**src/rtl/keyspace_sequencer.sv**
```systemverilog
`default_nettype none
// ============================================================================
// Module      : keyspace_sequencer
// Description : Keyspace odometer and length sweep that dispatches one candidate
//               per cycle round-robin to NCORES hash cores. Optional candidate
//               counter is enabled by defining KS_PROGRESS_EN.
// Revision    : 1.0 - initial release
// ============================================================================
module keyspace_sequencer #(
    parameter int MAXLEN = 16,
    parameter int NCORES = 4,
    parameter int LW     = 5,
    parameter int CW     = 2
) (
    input  logic                clk,
    input  logic                rst_n,
    input  logic                cfg_load,
    input  logic [7:0]          cfg_numchars,
    input  logic [LW-1:0]       cfg_min_len,
    input  logic [LW-1:0]       cfg_max_len,
    input  logic                start,
    input  logic                abort,
    input  logic [NCORES-1:0]   core_ready,
    output logic                out_valid,
    output logic [CW-1:0]       out_core,
    output logic [8*MAXLEN-1:0] out_idx,
    output logic [LW-1:0]       out_len,
    input  logic                match_valid,
    input  logic [CW-1:0]       match_core,
    output logic                busy,
    output logic                exhausted,
    output logic                found,
    output logic [CW-1:0]       found_core,
`ifdef KS_PROGRESS_EN
    output logic [47:0]         cand_count,
`endif
    output logic                cfg_err
);

    typedef enum logic [1:0] {
        S_IDLE = 2'd0,
        S_RUN  = 2'd1,
        S_DONE = 2'd2
    } state_t;

    state_t          r_state;
    logic [7:0]      r_numchars;
    logic [LW-1:0]   r_min_len;
    logic [LW-1:0]   r_max_len;
    logic            r_cfg_loaded;
    logic [7:0]      r_digit [MAXLEN];
    logic [LW-1:0]   r_len;
    logic [CW-1:0]   r_rr_ptr;

    logic [7:0]      w_digit_nxt [MAXLEN];
    logic            w_wrap_all;
    logic            w_any;
    logic [CW-1:0]   w_pick;
    logic [CW-1:0]   w_c;
    logic            w_cfg_illegal;
    logic            w_xfer;

    assign w_cfg_illegal = (cfg_numchars == 8'd0) || (cfg_numchars > 8'd127) ||
                           (cfg_min_len == '0) || (cfg_min_len > cfg_max_len) ||
                           (cfg_max_len > LW'(MAXLEN));

    // First ready core at or after the round-robin pointer.
    always_comb begin
        w_any  = 1'b0;
        w_pick = '0;
        w_c    = '0;
        for (int k = 0; k < NCORES; k++) begin
            w_c = CW'((int'(r_rr_ptr) + k) % NCORES);
            if (!w_any && core_ready[w_c]) begin
                w_any  = 1'b1;
                w_pick = w_c;
            end
        end
    end

    // Ripple increment over the active digits; w_wrap_all is the carry out of digit len-1.
    always_comb begin
        w_wrap_all = 1'b1;
        for (int i = 0; i < MAXLEN; i++) begin
            w_digit_nxt[i] = r_digit[i];
            if (w_wrap_all && (LW'(i) < r_len)) begin
                if (r_digit[i] == r_numchars - 8'd1) begin
                    w_digit_nxt[i] = 8'd0;
                end else begin
                    w_digit_nxt[i] = r_digit[i] + 8'd1;
                    w_wrap_all     = 1'b0;
                end
            end
        end
    end

    assign busy      = (r_state == S_RUN);
    assign out_valid = busy && w_any;
    assign out_core  = w_pick;
    assign out_len   = r_len;
    assign w_xfer    = out_valid;

    generate
        for (genvar gi = 0; gi < MAXLEN; gi++) begin : g_idx
            assign out_idx[8*gi +: 8] = r_digit[gi];
        end
    endgenerate

    always_ff @(posedge clk or negedge rst_n) begin
        if (!rst_n) begin
            r_state      <= S_IDLE;
            r_numchars   <= '0;
            r_min_len    <= '0;
            r_max_len    <= '0;
            r_cfg_loaded <= 1'b0;
            r_digit      <= '{default: '0};
            r_len        <= '0;
            r_rr_ptr     <= '0;
            exhausted    <= 1'b0;
            found        <= 1'b0;
            found_core   <= '0;
            cfg_err      <= 1'b0;
        end else if (abort) begin
            r_state   <= S_IDLE;
            exhausted <= 1'b0;
            found     <= 1'b0;
        end else begin
            case (r_state)
                S_IDLE: begin
                    if (cfg_load) begin
                        r_numchars   <= cfg_numchars;
                        r_min_len    <= cfg_min_len;
                        r_max_len    <= cfg_max_len;
                        r_cfg_loaded <= 1'b1;
                        cfg_err      <= w_cfg_illegal;
                    end else if (start && r_cfg_loaded && !cfg_err) begin
                        r_digit   <= '{default: '0};
                        r_len     <= r_min_len;
                        r_rr_ptr  <= '0;
                        exhausted <= 1'b0;
                        found     <= 1'b0;
                        r_state   <= S_RUN;
                    end
                end
                S_RUN: begin
                    if (w_xfer) begin
                        r_rr_ptr <= (w_pick == CW'(NCORES - 1)) ? '0 : w_pick + CW'(1);
                        // A full wrap leaves every digit at zero, ready for the next length.
                        r_digit  <= w_digit_nxt;
                        if (w_wrap_all) begin
                            if (r_len < r_max_len) begin
                                r_len <= r_len + LW'(1);
                            end else begin
                                exhausted <= 1'b1;
                                r_state   <= S_DONE;
                            end
                        end
                    end
                    if (match_valid) begin
                        found      <= 1'b1;
                        found_core <= match_core;
                        r_state    <= S_DONE;
                    end
                end
                S_DONE: begin
                    if (match_valid && !found) begin
                        found      <= 1'b1;
                        found_core <= match_core;
                    end
                end
                default: r_state <= S_IDLE;
            endcase
        end
    end

`ifdef KS_PROGRESS_EN
    logic [47:0] r_cand_count;

    always_ff @(posedge clk or negedge rst_n) begin
        if (!rst_n) begin
            r_cand_count <= '0;
        end else if (abort) begin
            r_cand_count <= '0;
        end else if ((r_state == S_IDLE) && !cfg_load && start && r_cfg_loaded && !cfg_err) begin
            r_cand_count <= '0;
        end else if (w_xfer && (r_cand_count != '1)) begin
            r_cand_count <= r_cand_count + 48'd1;
        end
    end

    assign cand_count = r_cand_count;
`endif

endmodule
`default_nettype wire

```
**config.mk**
```make
export PLATFORM = asap7
export DESIGN_NAME = keyspace_sequencer
export DESIGN_NICKNAME = d
export VERILOG_FILES = /design/src/rtl/keyspace_sequencer.sv
export SDC_FILE = /design/constraint.sdc
export NUM_CORES = 1
export LEC_CHECK = 0
export BUFFER_PORTS_ARGS = -buffer_cell BUFx4_ASAP7_75t_R
export CAP_MARGIN = 10
export CORE_ASPECT_RATIO = 0.9
export CORE_MARGIN = 3
export CORE_UTILIZATION = 29
export CORNER = WC
export DETAILED_ROUTE_END_ITERATION = 8
export GPL_ROUTABILITY_DRIVEN = 0
export PLACE_DENSITY = 0.54
export SYNTH_ARGS = -nofsm -noshare
export SYNTH_HDL_FRONTEND = slang
export SYNTH_SLANG_ARGS = --single-unit
```
**constraint.sdc**
```tcl
# times in ps, capacitances in fF
create_clock -name clk -period 910 [get_ports clk]
set_clock_uncertainty 10 [all_clocks]
set_input_delay 182 -clock clk [delete_from_list [all_inputs] [get_ports clk]]
set_output_delay 182 -clock clk [all_outputs]
set_load 2 [all_outputs]
```
Word level (Yosys, flattened, before mapping)
Cells that the tools add are included.

Magnitude comparators: 24. Divide/modulo/power cells: 0. Equality and inequality tests: 53. Shifts and indexed selects: 0. Reduce and logical (&&, ||, !) cells: 61. Bitwise logic cells: 1. $mul: 0. Add/subtract/negate cells: 22. Mux-type cells: 117.

Operators with widths (count): 2-to-1 mux 128 bit (3); 2-to-1 mux 8 bit (32); case mux 128 bit (2 select lines) (1); adder 8 x 1 -> 8 bit, second input constant (16); == test 8 bit (16); AND reduction 6 bit (18); 2-to-1 mux 1 bit (49); less-than comparator 4 x 5 -> 1 bit, first input constant (8); inequality test 2 x 1 -> 1 bit, second input constant (18); 2-to-1 mux 2 bit (17); 2-to-1 mux 5 bit (5); logical AND 1 bit (22); less-than comparator 3 x 5 -> 1 bit, first input constant (4); inequality test 3 bit, second input constant (6); less-than comparator 2 x 3 -> 1 bit, second input constant (4); inequality test 2 bit, second input constant (6); less-than comparator 1 x 5 -> 1 bit, first input constant (2); less-than comparator 2 x 5 -> 1 bit, first input constant (2); case mux 5 bit (2 select lines) (1); AND reduction 5 bit (2); binary-select mux 1 bit (select 2 bit) (4); greater-than comparator 8 x 7 -> 1 bit, second input constant (1); logical NOT 8 bit (1); inequality test 4 bit, second input constant (2); 26 further kinds (38).

Bits in registers: 161. RAM bits: 0. Bits of input ports: 30. ROM bits: 0. Memories kept: 0. Logic and storage cells: 305. Latch bits: 0.

Depth between registers and ports, before layout
Gate-level depths: netlist (run 1).

Depth in word-level cells: 39. Gate-level depth with buffers: 16. Gate-level depth less buffers: 10.

Least setup slack after synthesis (run 1)
No wires, ideal clock.

Path kind: register -> register. Start: register r_numchars[4]. End: register r_digit (netlist bit out_idx[122]). Slack: 59.0 ps. Data required time: 863.6 ps. Buffers on the path: 3. Setup time: 36.4 ps. Cell stages (with the launch flop): 14. Clock period less this slack: 851.0 ps. Arrival time: 804.7 ps. Path through: DFFASRHQNx1 BUFx3 AND5x2 XNOR2x1 BUFx3 XNOR2x2 AOI211x1 AOI21x1 OR4x1 OR4x2 OR5x1 BUFx3 OR5x1 NAND2x2.

Longest elaborated chain between the ends: 35.

RTL lines: start, declared (RTL line 47) `logic [7:0] r_numchars;`; start signal, assigned (RTL line 131) `r_numchars <= cfg_numchars;`; subtractor 8 x 1 -> 8 bit (*) (RTL line 87) `if (r_digit[i] == r_numchars - 8'd1) begin`; == test 8 bit (RTL line 87); 2-to-1 mux 1 bit (RTL line 87); 2-to-1 mux 1 bit (RTL line 86) `if (w_wrap_all && (LW'(i) < r_len)) begin`; 2-to-1 mux 1 bit or logical AND 1 bit (tied branches) (RTL line 87, 86); 2-to-1 mux 1 bit (RTL line 86); 2-to-1 mux 1 bit or logical AND 1 bit (tied branches) (RTL line 87, 86); 2-to-1 mux 1 bit (RTL line 86); (+19 left out); 2-to-1 mux 1 bit (RTL line 86); 2-to-1 mux 1 bit or logical AND 1 bit (tied branches) (RTL line 87, 86); 2-to-1 mux 1 bit (RTL line 86); 2-to-1 mux 1 bit or logical AND 1 bit (tied branches) (RTL line 87, 86); 2-to-1 mux 1 bit (RTL line 86); logical AND 1 bit (RTL line 86); inequality test 2 x 1 -> 1 bit (no source line); AND reduction 6 bit (no source line); end signal, assigned (RTL line 149) `r_digit <= w_digit_nxt;`; end, declared (RTL line 51) `logic [7:0] r_digit [MAXLEN];`.

Mark *: on every way between the ends. The rest lies on a longest branch, timed or not. The select of a mux whose other input is x is not followed. A chain may end at the register's enable or synchronous reset.

Final worst setup path (run 1)
Start: register r_numchars[1]. End: register r_digit (netlist bit out_idx[84]).

Longest elaborated chain between the ends: 25.

RTL lines (RTL line): subtractor 8 x 1 -> 8 bit (*) (87); == test 8 bit (87); 2-to-1 mux 1 bit (87); 2-to-1 mux 1 bit (86); 2-to-1 mux 1 bit or logical AND 1 bit (tied branches) (87, 86); 2-to-1 mux 1 bit (86); 2-to-1 mux 1 bit or logical AND 1 bit (tied branches) (87, 86); 2-to-1 mux 1 bit (86); (+9 left out); 2-to-1 mux 1 bit (86); 2-to-1 mux 1 bit or logical AND 1 bit (tied branches) (87, 86); 2-to-1 mux 1 bit (86); 2-to-1 mux 1 bit or logical AND 1 bit (tied branches) (87, 86); 2-to-1 mux 1 bit (86); logical AND 1 bit (86); inequality test 2 x 1 -> 1 bit (no source line); AND reduction 6 bit (no source line).

Marks and branches as above.

==> results.json, run 1 <==
{
  "slowest_stage": "OR3x1",
  "ctsLongestPathBuffers": 2,
  "postCtsSetupRepairBufs": 0,
  "async_reset_ff_frac": 1.00,
  "syn2layout_area_growth_pct": 17.9,
  "cts_tree": "built",
  "overflow": 0,
  "ys_seq_area_frac": 0.320,
  "rsz0062_at_grt": "no",
  "yosys-top-cells-count": "INVx1, DFFASRHQNx1, AO21x1, OR3x1, BUFx2",
  "htreeDepth": 4,
  "crit_required_ps": 1006,
  "grt_pass1_wl_um": 8780,
  "cts.sinks": 161,
  "maxCapViolCount": 0,
  "drive_gt1_frac": 0.313,
  "synth_warnings": 1,
  "max_slew_margin": 0.238,
  "pin_count": 172,
  "synth_top_area_share": 0.320,
  "synth_cell_type_count": 44,
  "die_x_um": 33.0,
  "cts_resized": 0,
  "instances_no_fill": 2034,
  "min_period_over_period": 0.974,
  "worstSetupEndpointType": "register",
  "ys_ff_latch": 161,
  "worst_hold_path_type": "primary input to async pin",
  "firstDrtPassIters": 6,
  "postCtsHoldBufs": 0,
  "die_h_um": 30.3,
  "setup_viol": 0,
  "grt_pass1_vias": 13552,
  "dpl.hpwl_um": 4940,
  "post_drt_wl_per_cell_um": 3.02,
  "path_class": "register to register",
  "core_area_um2": 648,
  "crit_arrival_ps": 982,
  "hold_violations": 0,
  "slew_violations": 0,
  "period_needed_ps": 886,
  "ys.flop_type": "DFFASRHQNx1",
  "route.detailed.drc": 0,
  "io_buffers": 171,
  "clkTransAtPathRegs_ps": 20,
  "drt_iter0_drc": 419,
  "synth_most_common_cell": "INVx1",
  "clk_latency_ps": 124,
  "max_freq_ghz": 1.13,
  "timing.setup.tns_ps": 0,
  "start_util": 0.294,
  "status": "finished clean",
  "vias": 15532,
  "power_leakage_nw": 2600,
  "placed_cells": 2002,
  "die-area_um2": 1000,
  "num_antenna_cells": 0,
  "synth.largest_area_cell": "DFFASRHQNx1",
  "syn_area_um2": 190,
  "wirelength_um": 6150,
  "cts_root_buffer": "BUFx8",
  "pwr_density_cell_nw_per_um2": 3550,
  "start_kind": "register",
  "nNetsFinal": 1828,
  "syn_area_per_cell_um2": 0.127,
  "critical_path_peak_fanout": 13,
  "syn_inst": 1498,
  "cp_slowest_stage_delay_ps": 95,
  "crit_path_cell_trace": "BUFx3 > AND3x1 > XNOR2x1 > BUFx3 > XNOR2x2 > AOI211x1 > AOI21x1 > OR4x1 > OR3x1 > OAI21x1 > BUFx2 > OAI21x1 > AO32x1",
  "synth_area_leaders": "DFFASRHQNx1, XNOR2x2, AO21x1",
  "rows": 89,
  "worstMarginPinSlew_ps": 244,
  "grt_max_degree": 67,
  "numCtsBuffers": 17,
  "ir_worst_vdd_uv": 1740,
  "ant_nets": 0,
  "viasPerCell": 7.64,
  "grt_use_total": 0.0724
}
## path summary, 6_finish.rpt
check	slack (ps)	from	end	depth (start not counted)
max in group asynchronous	620	rst_n	out_idx[44]	2
min in group clk	76	found	found	1
setup reg to reg	24	r_numchars[1]	out_idx[84]	13
hold reg to reg	76	found	found	1
hold / removal	70	rst_n	out_idx[16]	1
setup / recovery	24	r_numchars[1]	out_idx[84]	13
## area by class of cell
class	instances	area (um2)
multi-input cells	1039	113
clock inverters	9	1.11
fillers	3179	423
repair buffers	225	21.7
clock buffers	23	6.01
flip-flops and latches	161	61.0
tie cells	161	7.04
well taps	223	6.50
inverters	193	8.46
## metal layers
layer / routed length (um) / vias to the layer above / GRT usage
M7: 0 / - / 0
M6: 0 / 0 / 0
M5: 271 / 0 / 0.0225
M4: 630 / 159 / 0.0302
M3: 2860 / 959 / 0.138
M2: 2380 / 8798 / 0.164
M1: - / 5616 / -
## registers in the layout, indices dropped and copies added (netlist names)
register      flops
cfg_err           1
exhausted         1
found             1
found_core        2
out_idx         128
out_len           5
r_cfg_loaded      1
r_max_len         5
r_min_len         5
r_numchars        8
r_rr_ptr          2
r_state           2
## kinds of logic after synthesis
| group | count (synthesis) | synth area share |
|---|---|---|
| and+or+nand+nor | 515 | 0.255 |
| DFF | 161 | 0.320 |
| other | 1 | 0.000230 |
| adders and majority gates | 8 | 0.00551 |
| buffers and inverters | 297 | 0.0877 |
| xor gates and xnor gates | 110 | 0.0929 |
| AOI/OAI and AO/OA | 406 | 0.239 |
## layout by cell type (no fill, tap or decap), types with 56 or more instances in the layout
master,synthesis,final
OAI21x1,65,65
AO21x1,123,123
TIEHIx1,1,161
DFFASRHQNx1,161,161
XNOR2x2,69,69
INVx1,193,192
NAND2x1,56,56
NOR2x1,71,71
OR3x1,102,102
AND2x2,68,68
BUFx4,0,170
OA21x2,63,63
AND3x1,60,60
## worst max-delay path: cells and delay by family (launching register included)
family	cells	cell delay, ps
simple gates	3	227
compound gates	5	217
buf+inv	3	191
xor+xnor	2	119
flops	1	95
## where the power goes
| group | total (mW) | internal (mW) | leakage, nW | switching (mW) |
|---|---|---|---|---|
| Sequential | 0.221 | 0.165 | 338 | 0.0560 |
| Combinational | 0.385 | 0.189 | 2120 | 0.194 |
| Clock | 0.192 | 0.114 | 144 | 0.0775 |
| Total | 0.798 | 0.468 | 2600 | 0.327 |
## metrics by stage
step	cell area [um2]	power, mW	hold WS, ps	utilization	setup WS, ps
6_report	225	0.798	69.8	0.347	23.7
4_1_cts	225	0.803	69.2	0.347	26.8
2_1_floorplan	197	0.501	71.1	-	59.0
3_5_place_dp	217	0.610	75.0	0.336	35.0
3_3_place_gp	217	0.608	74.4	0.336	45.4
5_1_grt	225	0.830	62.6	0.347	1.30
Power figures use the tool's default switching activity.
==> inputs of run 2 (changes only) <==
- CORE_UTILIZATION: 29 -> 55
- HOLD_SLACK_MARGIN: default -> 15.0
- PLACE_DENSITY: 0.54 -> 0.84
- clock period: 910 -> 860 ps (I/O delays scaled with it)
==> run 2 against run 1 <==
Register-to-register slack lost 10 ps. Count of clock-buffer cells in the layout shrank 2. Non-clock buffer count increased by 18. Global-route usage up 2.8 points. First-iteration DRC count fell by 24%. Maximum frequency up 4.7%. Die area fell by 39%. Combinational power rose by 6.5%. Final cell count decreased by 3.8%.
==> results.json, run 2 (same netlist as run 1, synthesis figures left out) <==
{
  "dpl.hpwl_um": 4160,
  "cts_tree": "built",
  "rows": 64,
  "rr_worst_depth": 12,
  "wirelength_um": 5180,
  "period_needed_ps": 846,
  "start_kind": "register",
  "cts.sinks": 161,
  "total_power_mw": 0.797,
  "final_cell_mix": "INVx1, BUFx4, DFFASRHQNx1, TIEHIx1, AO21x1",
  "slew_violations": 0,
  "min_period_over_period": 0.984,
  "htreeDepth": 4,
  "wl_m3_um": 2500,
  "rsz0062_at_grt": "no",
  "start_util": 0.564,
  "io_buffers": 171,
  "fillers": 1698,
  "swShare": 0.415,
  "postCtsHoldBufs": 0,
  "vias": 15906,
  "hold_violations": 0,
  "firstDrtPassIters": 4,
  "max_slew_margin": 0.174,
  "holdWs_ps": 53.2,
  "grt_max_degree": 77,
  "setup_viol": 0,
  "worstSetupEndpointType": "register",
  "core_area_um2": 338,
  "pwr-share-clk": 0.199,
  "nNetsFinal": 1846,
  "power_leakage_nw": 2590,
  "crit_arrival_ps": 935,
  "combPwrFrac": 0.515,
  "overflow": 0,
  "wl_m2_um": 1660,
  "multi_input_comb_area_um2": 113,
  "pin_count": 172,
  "clk_latency_ps": 131,
  "p_sw_mw": 0.331,
  "die_h_um": 23.7,
  "regArea_um2": 61.0,
  "pwr_density_cell_nw_per_um2": 3590,
  "instances_no_fill": 1957,
  "path_class": "register to register",
  "largest_reg_flops": 128,
  "grt_use_total": 0.100,
  "post_drt_wl_per_cell_um": 2.64,
  "ir_worst_vdd_uv": 1660,
  "syn2layout_area_growth_pct": 16.6,
  "worst_hold_path_type": "primary input to async pin",
  "ant_nets": 0,
  "seqPwrFrac": 0.287,
  "route.detailed.drc": 0,
  "num_antenna_cells": 0,
  "viasPerCell": 8.13,
  "critical_path_peak_fanout": 12,
  "wl_m4_um": 866,
  "clkTransAtPathRegs_ps": 27,
  "die-area_um2": 606,
  "die_x_um": 25.6,
  "max_freq_ghz": 1.18,
  "internal-power_mw": 0.464,
  "placed_cells": 1918,
  "placed_area_um2": 216,
  "numCtsBuffers": 17,
  "status": "finished clean",
  "design_area_um2": 222,
  "final_common_cell": "INVx1",
  "ctsLongestPathBuffers": 2,
  "worstMarginPinSlew_ps": 264,
  "drive_gt1_frac": 0.320,
  "timing.setup.tns_ps": 0,
  "grt_pass1_vias": 13826,
  "cts_root_buffer": "BUFx4",
  "drt_iter0_drc": 320,
  "grt_pass1_wl_um": 7780,
  "maxCapViolCount": 0,
  "crit_required_ps": 948
}
==> run 2: cell count changes in the layout (fill, tap and decap cells not counted), sizes merged <==
cell     delta
BUF        +16
CKINVDC     +2
==> run 2: final cells by class <==
type	instances	area share
Clock inverter	11	0.00781
Sequential cell	161	0.275
Tie cell	161	0.0317
Inverter	193	0.0381
Tap cell	128	0.0168
Clock buffer	21	0.0186
Multi-Input combinational cell	1039	0.507
Timing Repair Buffer	243	0.105
==> run 2: final timing paths <==
path | startpoint | to | slack (ps)
setup / recovery | r_numchars[2] | out_idx[125] | 14
hold / removal | rst_n | out_len[0] | 53
setup reg to reg | r_numchars[2] | out_idx[125] | 14
hold reg to reg | found | found | 76
max in group asynchronous | rst_n | out_idx[11] | 626
min in group clk | cfg_max_len[0] | r_max_len[0] | 74
==> run 2: critical path: stages (launching register included) <==
cell and delay (ps):
DFFASRHQNx1 101, BUFx6f 47, AND3x1 53, BUFx3 47, XOR2x2 64, AO32x1 57, AOI211x1 39, AOI21x1 22
OR4x1 82, OR4x2 76, OR5x2 102, OR5x1 89, NAND2x2 24
==> run 2: metal layers <==
metal	GRT usage	vias up	part of all wire
M1	-	5652	-
M2	0.225	8617	0.32
M3	0.198	1477	0.48
M4	0.0433	154	0.17
M5	0.0198	6	0.029
M6	0	0	0.00058
M7	0	-	0
==> run 2: through the flow <==
| stage | worst slack [ps] | util |
|---|---|---|
| final | 13.6 | 0.658 |
| after global routing | 0.384 | 0.658 |
| after CTS | 8.18 | 0.656 |
| after detailed placement | 0.462 | 0.639 |
| after global placement | 10.5 | 0.639 |
| after floorplan | 8.95 | - |
==> run 2: power groups by stage <==
stage	Combinational, mW	Clock [mW]	Sequential, mW
final	0.410	0.158	0.229
after floorplan	0.321	0	0.209
after global routing	0.428	0.165	0.231
after global placement	0.402	0	0.229
after detailed placement	0.407	0	0.230
after CTS	0.408	0.159	0.227
==> run 2: timing repair <==
action | in CTS | in global routing
pin swaps | 0 | 1
resized for setup | 2 | 0
endpoints found under the setup margin | 2 | 5
setup buffers | 0 | 7
==> inputs of run 3 (changes only) <==
- CORE_UTILIZATION: 55 -> 60
- PLACE_DENSITY: 0.84 -> 0.9
- SETUP_SLACK_MARGIN: default -> 2.0
==> run 3 against run 2 <==
Core utilization increased by 6.0 points. Sequential cell count did not move. Non-clock buffer count grew 1. Via count grew 0.68%. Critical path depth unchanged. Cell area fell by 0.36%. Die area down 6.3%. Routed wire length stayed put. Register-to-register slack about the same. Sequential power about the same. Maximum frequency about the same. Largest cell class unchanged. Combinational power hardly changed. Critical path type unchanged.
==> results.json, run 3 (same netlist as run 1, synthesis figures left out) <==
{
  "ant_nets": 0,
  "die_h_um": 22.9,
  "setup_viol": 0,
  "drt_iter0_drc": 504,
  "grt_use_total": 0.106,
  "internal-power_mw": 0.459,
  "postCtsHoldBufs": 0,
  "start_kind": "register",
  "worst_hold_path_type": "primary input to async pin",
  "utilization": 0.717,
  "rows": 61,
  "hold_violations": 0,
  "seqPwrFrac": 0.292,
  "placed_cells": 1914,
  "design_area_um2": 221,
  "fillers": 1446,
  "p_sw_mw": 0.329,
  "timing.rr.start": "r_numchars[1]",
  "syn2layout_area_growth_pct": 16.2,
  "grt_pass1_vias": 13938,
  "drive_gt1_frac": 0.321,
  "critPathBufInv": 2,
  "route.detailed.drc": 0,
  "io_buffers": 171,
  "grt_max_degree": 83,
  "crit_arrival_ps": 933,
  "start_util": 0.617,
  "path_class": "register to register",
  "status": "finished clean",
  "worstSetupEndpointType": "register",
  "final_common_cell": "INVx1",
  "vias": 16014,
  "crit_family": "simple AND/OR/NAND/NOR gates",
  "ir_worst_vdd_uv": 2090,
  "grt_pass1_wl_um": 7830,
  "die_x_um": 24.8,
  "num_antenna_cells": 0,
  "critical_path_peak_fanout": 11,
  "crit_required_ps": 947,
  "power_leakage_nw": 2590,
  "placed_area_um2": 216,
  "pwr-share-clk": 0.190,
  "cts_tree": "built",
  "max_slew_margin": 0.203,
  "combPwrFrac": 0.518,
  "critPathMostFrequentCell": "AOI22x1",
  "htreeDepth": 4,
  "dpl.hpwl_um": 4110,
  "maxCapViolCount": 0,
  "slew_violations": 0,
  "pwr_density_cell_nw_per_um2": 3570,
  "crit_start": "r_numchars[1]",
  "max_freq_ghz": 1.18,
  "clk_latency_ps": 132,
  "pin_count": 172,
  "firstDrtPassIters": 4,
  "overflow": 0,
  "instances_no_fill": 1952,
  "swShare": 0.416,
  "multi_input_comb_area_um2": 113,
  "post_drt_wl_per_cell_um": 2.65,
  "cp_slowest_stage_delay_ps": 103,
  "regArea_um2": 61.0,
  "rsz0062_at_grt": "yes",
  "core_area_um2": 309,
  "viasPerCell": 8.20,
  "cts.sinks": 161,
  "crit_path_cell_trace": "AND4x1 > BUFx3 > AOI21x1 > BUFx2 > OR3x1 > AOI22x1 > AOI22x1 > OR4x1 > OR4x2 > OR5x2 > OR5x1 > NAND2x2",
  "final_cell_mix": "INVx1, BUFx4, DFFASRHQNx1, TIEHIx1, AO21x1",
  "numCtsBuffers": 17,
  "min_period_over_period": 0.984,
  "total_power_mw": 0.790,
  "period_needed_ps": 846,
  "die-area_um2": 568,
  "largest_reg_flops": 128,
  "timing.setup.tns_ps": 0,
  "nNetsFinal": 1847,
  "slowest_stage": "OR5x2",
  "clkTransAtPathRegs_ps": 24,
  "wirelength_um": 5180,
  "ctsLongestPathBuffers": 2,
  "worstMarginPinSlew_ps": 255,
  "cts_root_buffer": "BUFx4"
}
-- run 3: routing by layer --
metal	GRT usage	part of all wire	routed length [um]	vias up
M7	0	0	0	-
M6	0	0	0	0
M5	0.0246	0.033	172	4
M4	0.0467	0.18	942	165
M3	0.211	0.48	2490	1610
M2	0.237	0.30	1570	8582
M1	-	-	-	5653
-- run 3: area by class of cell --
class                           count  area share
Sequential cell                   161       0.276
Inverter                          193      0.0382
Multi-Input combinational cell   1039       0.509
Clock inverter                     10     0.00520
Clock buffer                       22      0.0179
Tie cell                          161      0.0318
Timing Repair Buffer              244       0.106
Tap cell                          122      0.0161
-- run 3: timing repair --
action | in CTS | in global routing
endpoints found under the setup margin | 0 | 14
gates resized for setup | 0 | 2
hold endpoints to repair | 0 | 0
setup buffers | 0 | 6
-- run 3: final timing paths --
check,end,slack [ps],cells past startpoint
max in group asynchronous,out_len[3],543,2
min in group clk,r_max_len[0],76,2
min reg2reg,found,78,1
max reg2reg,out_idx[122],14,12
max,out_idx[122],14,12
min,found_core[1],53,1
-- run 3: power by group through the flow --
| stage | Clock (mW) | Combinational, mW | Sequential [mW] |
|---|---|---|---|
| floorplan | 0 | 0.321 | 0.209 |
| global placement | 0 | 0.399 | 0.231 |
| detailed placement | 0 | 0.405 | 0.232 |
| CTS | 0.150 | 0.406 | 0.229 |
| global route | 0.156 | 0.425 | 0.233 |
| finish | 0.150 | 0.409 | 0.231 |
-- run 3: metrics by stage --
stage                     worst slack, ps  hold slack (ps)
after floorplan                      8.95             71.1
after global placement               18.5             75.1
after detailed placement             10.5             77.1
after CTS                            3.04             57.3
after global routing                0.299             48.0
final                                13.9             52.7
